[src/rtl/mul_seq_n.sv]
// Sequential shift-add multiplier: one adder, WIDTH iterations per product,
// unsigned or two's-complement operands selected per operation.
module mul_seq_n #(
  parameter int WIDTH = 8
) (
  input  logic               clk,
  input  logic               rst_n,
  input  logic               in_valid,
  output logic               in_ready,
  input  logic [WIDTH-1:0]   a,
  input  logic [WIDTH-1:0]   b,
  input  logic               is_signed,
  output logic               out_valid,
  input  logic               out_ready,
  output logic [2*WIDTH-1:0] y
);

  localparam int PW = 2 * WIDTH;
  localparam int CW = $clog2(WIDTH + 1);

  typedef enum logic [1:0] {IDLE, BUSY, DONE} state_t;

  state_t           state_q, state_d;
  logic [PW-1:0]    mcand_q, mcand_d;
  logic [PW-1:0]    acc_q, acc_d;
  logic [PW-1:0]    y_q, y_d;
  logic [WIDTH-1:0] mplier_q, mplier_d;
  logic [CW-1:0]    count_q, count_d;
  logic             neg_q, neg_d;
  logic             out_valid_q, out_valid_d;

  logic [WIDTH-1:0] a_mag, b_mag;
  logic [PW-1:0]    acc_sum;

  always_ff @(posedge clk or negedge rst_n) begin
    if (!rst_n) begin
      state_q     <= IDLE;
      mcand_q     <= '0;
      acc_q       <= '0;
      y_q         <= '0;
      mplier_q    <= '0;
      count_q     <= '0;
      neg_q       <= 1'b0;
      out_valid_q <= 1'b0;
    end else begin
      state_q     <= state_d;
      mcand_q     <= mcand_d;
      acc_q       <= acc_d;
      y_q         <= y_d;
      mplier_q    <= mplier_d;
      count_q     <= count_d;
      neg_q       <= neg_d;
      out_valid_q <= out_valid_d;
    end
  end

  // The most negative operand negates to 2^(WIDTH-1), which still fits as an unsigned magnitude.
  always_comb begin
    a_mag   = (is_signed && a[WIDTH-1]) ? (~a + 1'b1) : a;
    b_mag   = (is_signed && b[WIDTH-1]) ? (~b + 1'b1) : b;
    acc_sum = acc_q + (mplier_q[0] ? mcand_q : '0);
  end

  always_comb begin
    state_d     = state_q;
    mcand_d     = mcand_q;
    acc_d       = acc_q;
    y_d         = y_q;
    mplier_d    = mplier_q;
    count_d     = count_q;
    neg_d       = neg_q;
    out_valid_d = out_valid_q;

    case (state_q)
      IDLE: begin
        if (in_valid) begin
          mcand_d  = {{WIDTH{1'b0}}, a_mag};
          mplier_d = b_mag;
          neg_d    = is_signed & (a[WIDTH-1] ^ b[WIDTH-1]);
          acc_d    = '0;
          count_d  = '0;
          state_d  = BUSY;
        end
      end
      BUSY: begin
        // Shifting the multiplicand each step is equivalent to adding it shifted by the count.
        acc_d    = acc_sum;
        mcand_d  = mcand_q << 1;
        mplier_d = mplier_q >> 1;
        count_d  = count_q + 1'b1;
        if (count_q == CW'(WIDTH - 1)) begin
          y_d         = neg_q ? (~acc_sum + 1'b1) : acc_sum;
          out_valid_d = 1'b1;
          state_d     = DONE;
        end
      end
      DONE: begin
        if (out_ready) begin
          out_valid_d = 1'b0;
          state_d     = IDLE;
        end
      end
      default: state_d = IDLE;
    endcase
  end

  assign in_ready  = (state_q == IDLE);
  assign out_valid = out_valid_q;
  assign y         = y_q;

endmodule
[config.mk]
export PLATFORM = ihp-sg13g2
export DESIGN_NAME = mul_seq_n
export DESIGN_NICKNAME = d
export VERILOG_FILES = /design/src/rtl/mul_seq_n.sv
export SDC_FILE = /design/constraint.sdc
export NUM_CORES = 1
export LEC_CHECK = 0
export BUFFER_PORTS_ARGS = -buffer_cell sg13g2_buf_4
export CAP_MARGIN = 20
export CORE_MARGIN = 20
export CORE_UTILIZATION = 33
export CTS_CLUSTER_DIAMETER = 40
export CTS_CLUSTER_SIZE = 4
export DETAILED_ROUTE_END_ITERATION = 10
export GPL_TIMING_DRIVEN = 0
export PLACE_DENSITY = 0.54
export SYNTH_ARGS = -nofsm -noshare
export SYNTH_HDL_FRONTEND = slang
export SYNTH_SLANG_ARGS = --single-unit
[constraint.sdc]
create_clock -name clk -period 2.33 [get_ports clk]
set_clock_uncertainty 0.15 [all_clocks]
set_input_delay 0.1165 -clock clk [delete_from_list [all_inputs] [get_ports clk]]
set_output_delay 0.1165 -clock clk [all_outputs]
set_load 0.02 [all_outputs]
# == Yosys cells after proc, flatten, opt, wreduce, memory -nomap -nowiden ==
# Cells that the tools add are included.
# totals
word_cells,53
output_inout_bits,18
register_bits,64
in_bits,21
# op_classes
n_eq_ne,6
n_bitwise,5
n_reduce_logical,10
mux,19
add_sub_neg,5
# op_table
op,n
$mux 16,4
$pmux 16 s2,2
$mux 8,3
$add 16x1->16 const B,1
$add 16x16->16,1
$add 8x1->8 const B,2
$not 16->16,1
$not 8->8,2
$pmux 8 s2,1
$pmux 4 s2,1
$mux 2,3
$ne 2x2->1 const B,3
$pmux 2 s3,1
$reduce_and 2->1,3
$reduce_and 3->1,2
$add 4x1->4 const B,1
$eq 4x3->1 const B,1
$mux 4,1
$reduce_bool 2->1,2
$eq 2x1->1 const B,1
$eq 2x2->1 const B,1
$logic_and 1x1->1,2
$logic_not 2->1,1
$mux 1,2
3 further kinds,3

# == Logic depth before layout (Yosys ltp) ==
# depth
ltp_word,5
mapped_depth,16
depth_no_buf,12

# == Worst setup path after synthesis ==
# No wires, ideal clock.
# synth_path
path_type,flip-flop to flip-flop
from,reg acc_q[0]
to,reg y_q[15] (netlist: y[15])
setup_ns,0.126
arrival_time_ns,1.954
required_time_ns,2.054
synth_period_minus_slack_ns,2.230
setup_slack_ns,0.100
n_path_buf,3
path_stages_with_launch,16
path_cell_list,dfrbpq_1 > buf_16 > a22oi_1 > nor4_2 > or4_1 > buf_4 > a22oi_1 > nand4_1 > buf_4 > and2_1 > a221oi_1 > xnor2_1 > or4_1 > o21ai_1 > xnor2_1 > o21ai_1
# synth_between
elab_chain_cells,4
# synth_lines
item,line,rtl
from (decl),25,"logic [PW-1:0] acc_q, acc_d;"
from (signal assigned),39,acc_q <= '0;
from (signal assigned),48,acc_q <= acc_d;
$add 16x16->16 *,61,acc_sum = acc_q + (mplier_q[0] ? mcand_q : '0);
$not 16->16,92,y_d = neg_q ? (~acc_sum + 1'b1) : acc_sum;
$add 16x1->16,92,
$mux 16 *,92,
to (signal assigned),49,y_q <= y_d;
to (decl),26,"logic [PW-1:0] y_q, y_d;"
# Mark *: on every way between the ends. The rest lies on a longest branch, timed or not.
# A chain may end at the register's enable or synchronous reset.

# == Worst setup path after layout ==
# layout_path
from,reg acc_q[1]
to,reg y_q[15] (netlist: y[15])
# The elaborated chain is that of the path after synthesis.

==> impl_metrics.py <==
metrics = {
    "timing": {
        "hold_slack_ps": 16.4,
        "tightest_slew_ps": 359,
        "finalSetupViolCount": 9,
        "max-slew-margin-rel_pct": 85.7,
        "drv_fanout": 1,
        "maxSlewViolCount": 0,
        "rsz0062_at_grt": "yes",
        "fin_ws_ps": -264,
        "max_freq_ghz": 0.386,
        "period_share_pct": 111,
        "period_needed_ps": 2590,
        "finalHoldViolations": 0,
    },
    "pwr": {
        "ir_worst_vdd_uv": 35900,
        "leakagePower_uw": 0.969,
        "p_total_uw": 8170,
        "switching_share_pct": 36.1,
        "p_switching_uw": 2950,
        "p_int_uw": 5220,
        "pwr_density_cell_nw_per_um2": 718,
        "pwr-share-seq_pct": 28.7,
        "comb_power_share_pct": 53.7,
        "clkPwrFrac_pct": 17.6,
    },
    "synth": {
        "syn_inst": 637,
        "yosysWarnings": 1,
        "ys_ff_latch": 64,
        "avgSynthCellArea_um2": 13.7,
        "synth_nets": 658,
        "syn_area_um2": 8750,
        "netlist-cell-type-count": 35,
        "ys.flop_type": "dfrbpq_1",
        "ys_seq_area_share_pct": 35.8,
    },
    "worst_setup_path": {
        "r2r-start": "acc_q[1]",
        "r2r_cells": 18,
        "r2r_end": "y[15]",
        "crit_path_cell_trace": "buf_16 > buf_1 > nor2_2 > nor4_2 > or4_1 > buf_8 > buf_16 > buf_1 > buf_16 > nand4_1 > nand4_1 > xnor2_1 > and4_1 > o21ai_1 > or4_1 > o21ai_1 > xnor2_1 > o21ai_1",
        "path_class": "flip-flop to flip-flop",
        "startpoint": "acc_q[1]",
        "cp_max_fo": 6,
        "worstSetupStartpointType": "flip-flop",
        "crit_slowest_cell": "and4_1",
        "crit_family": "simple AND/OR/NAND/NOR gates",
        "rrSetupSlack_ps": -260,
        "worstPathRequired_ps": 2350,
        "cpPeakStageDelay_ps": 220,
        "cp.arrival_ps": 2610,
        "endpoint_kind": "flip-flop",
        "crit_cells": 18,
        "cp_num_buf_inv": 6,
    },
    "die": {
        "dieWidth_um": 203,
        "dieArea_um2": 41200,
        "die_y_um": 203,
        "io_pins": 39,
        "tap-cell-count": 0,
        "core_um2": 25800,
        "start_util_pct": 34.0,
        "row_count": 42,
    },
    "global_routing": {
        "grt_pass1_vias": 5061,
        "grt_use_total_pct": 7.17,
        "grt_pass1_wl_um": 34200,
        "grt_max_degree": 17,
        "overflow": 0,
        "antenna_found_initial": 0,
    },
    "clock_network": {
        "h-tree-depth": 4,
        "path_clk_slew_ps": 30,
        "cts_buffer_depth": 2,
        "insertion_delay_ps": 300,
        "clkSinkCount": 64,
        "root_buffer": "buf_8",
        "cts_buffers": 17,
        "cts_tree": "built",
    },
    "cells_and_area": {
        "multi_input_area_um2": 4820,
        "fillCellCount": 1619,
        "drive_gt1_share_pct": 15.1,
        "regArea_um2": 3140,
        "area_growth_pct": 30.0,
        "nets": 838,
        "diodes": 0,
        "finish.utilization_pct": 44.2,
    },
    "min_path": {
        "hold_depth": 3,
        "holdCritStartpoint": "in_valid",
        "hold_path.class": "input pin to flip-flop",
        "min_to": "mcand_q[2]",
    },
    "run_status": {
        "violations": "fanout limit, setup timing",
        "outcome": "finished with violations",
    },
    "detailed_routing": {
        "vias_per_cell": 6.35,
        "drtPass1Iterations": 7,
        "wl_per_cell_um": 26.9,
        "wl_um": 21900,
        "ant_nets": 0,
        "drt_iter0_drc": 225,
        "vias": 5172,
        "drcViolationCount": 0,
    },
    "placement": {
        "port-buffer-count": 36,
        "routabilityCongestion": 0.519,
        "dp_hpwl_um": 16400,
    },
    "run": {
        "cap_violations": 0,
    },
}
-- sequential cells by signal, summed over array words and instances (netlist names) --
| signal | count |
|---|---|
| mplier_q | 8 |
| mcand_q | 16 |
| state_q | 2 |
| neg_q | 1 |
| out_valid | 1 |
| count_q | 4 |
| acc_q | 16 |
| y | 16 |
-- how the worst max path moves through the flow --
| stage | to |
|---|---|
| 4_1_cts | y[15] |
| 6_report | y[15] |
| 2_1_floorplan | y[15] |
| 5_1_grt | y[15] |
| 3_5_place_dp | y[15] |
| 3_3_place_gp | y[15] |
-- cells in the mapped netlist, types with 14 or more instances --
cell type	n	area share (%)
nor2b_1	14	1.5
xnor2_1	40	6.6
a21oi_1	31	3.2
a22oi_1	33	4.1
nor3_1	17	1.8
a221oi_1	16	2.7
nand3_1	23	2.4
buf_1	32	2.7
inv_1	38	2.4
o21ai_1	82	8.5
nor2_1	47	3.9
nand2_1	65	5.4
dfrbpq_1	64	36
-- metrics by stage --
| stage | std cells | setup slack, ps | TNS (ps) | instance area, um2 |
|---|---|---|---|---|
| final | 815 | -264 | -1150 | 11400 |
| after global routing | 815 | -425 | -2680 | 11400 |
| after CTS | 801 | -260 | -1240 | 11200 |
| after global placement | 673 | -298 | -952 | 9280 |
| after floorplan | 637 | 99.9 | 0 | 8750 |
| after detailed placement | 722 | -603 | -5310 | 9630 |
-- layout make-up --
class,instances,area share (%)
clock buffers,17,6.59
plain buffers,55,5.12
repair buffers,165,16.4
flip-flops and latches,64,27.6
inverters,39,1.90
multi-input cells,475,42.3
-- cell usage in the layout, fill, tap and decap left out, types with 6 or more instances in the layout --
cell           count
buf_4             46
a221oi_1          16
nor2_2             6
o21ai_1           82
nor2b_1           14
xor2_1            12
inv_1             37
and3_1             6
nand2_1           62
buf_16            19
nand4_1           11
dfrbpq_1          59
nor2_1            43
nor3_1            16
buf_2             21
buf_1            119
and2_1            12
nand2b_1          13
nand3_1           23
buf_8             13
dlygate4sd3_1     19
xnor2_1           40
a21o_1             9
nor4_1             6
or2_1             12
a22oi_1           33
a21oi_1           29
-- tightest hold or removal path, stage by stage --
cell	delay, ps
buf_1	140
o21ai_1	120
a221oi_1	60
-- power groups by stage --
stage | clock network (uW) | logic, uW | registers (uW)
floorplan | 0 | 2540 | 2360
global placement | 0 | 3430 | 2330
detailed placement | 0 | 3630 | 2340
CTS | 1460 | 4070 | 2330
global route | 1510 | 4790 | 2380
finish | 1440 | 4380 | 2350
-- logic make-up after synthesis --
group                     synth area share, %
and+or+nand+nor                          24.8
AOI/OAI and AO/OA                        20.1
buffers and inverters                    9.81
DFF                                      35.8
xor gates and xnor gates                 8.62
muxes                                   0.829
-- metal layers --
metal	GRT usage (%)	up-vias	wire length, um
Metal5	0	-	0
Metal4	0	0	790
Metal3	10.9	146	9450
Metal2	18.6	2417	11700
Metal1	-	2609	-
-- timing repair --
action | in CTS | in global routing
setup buffers | 46 | 25
resized for setup | 31 | 31
setup endpoints to repair | 15 | 17
hold buffers | 19 | 0
pin swaps | 32 | 31
endpoints found under the hold margin | 17 | 0
Power figures use the tool's default switching activity.
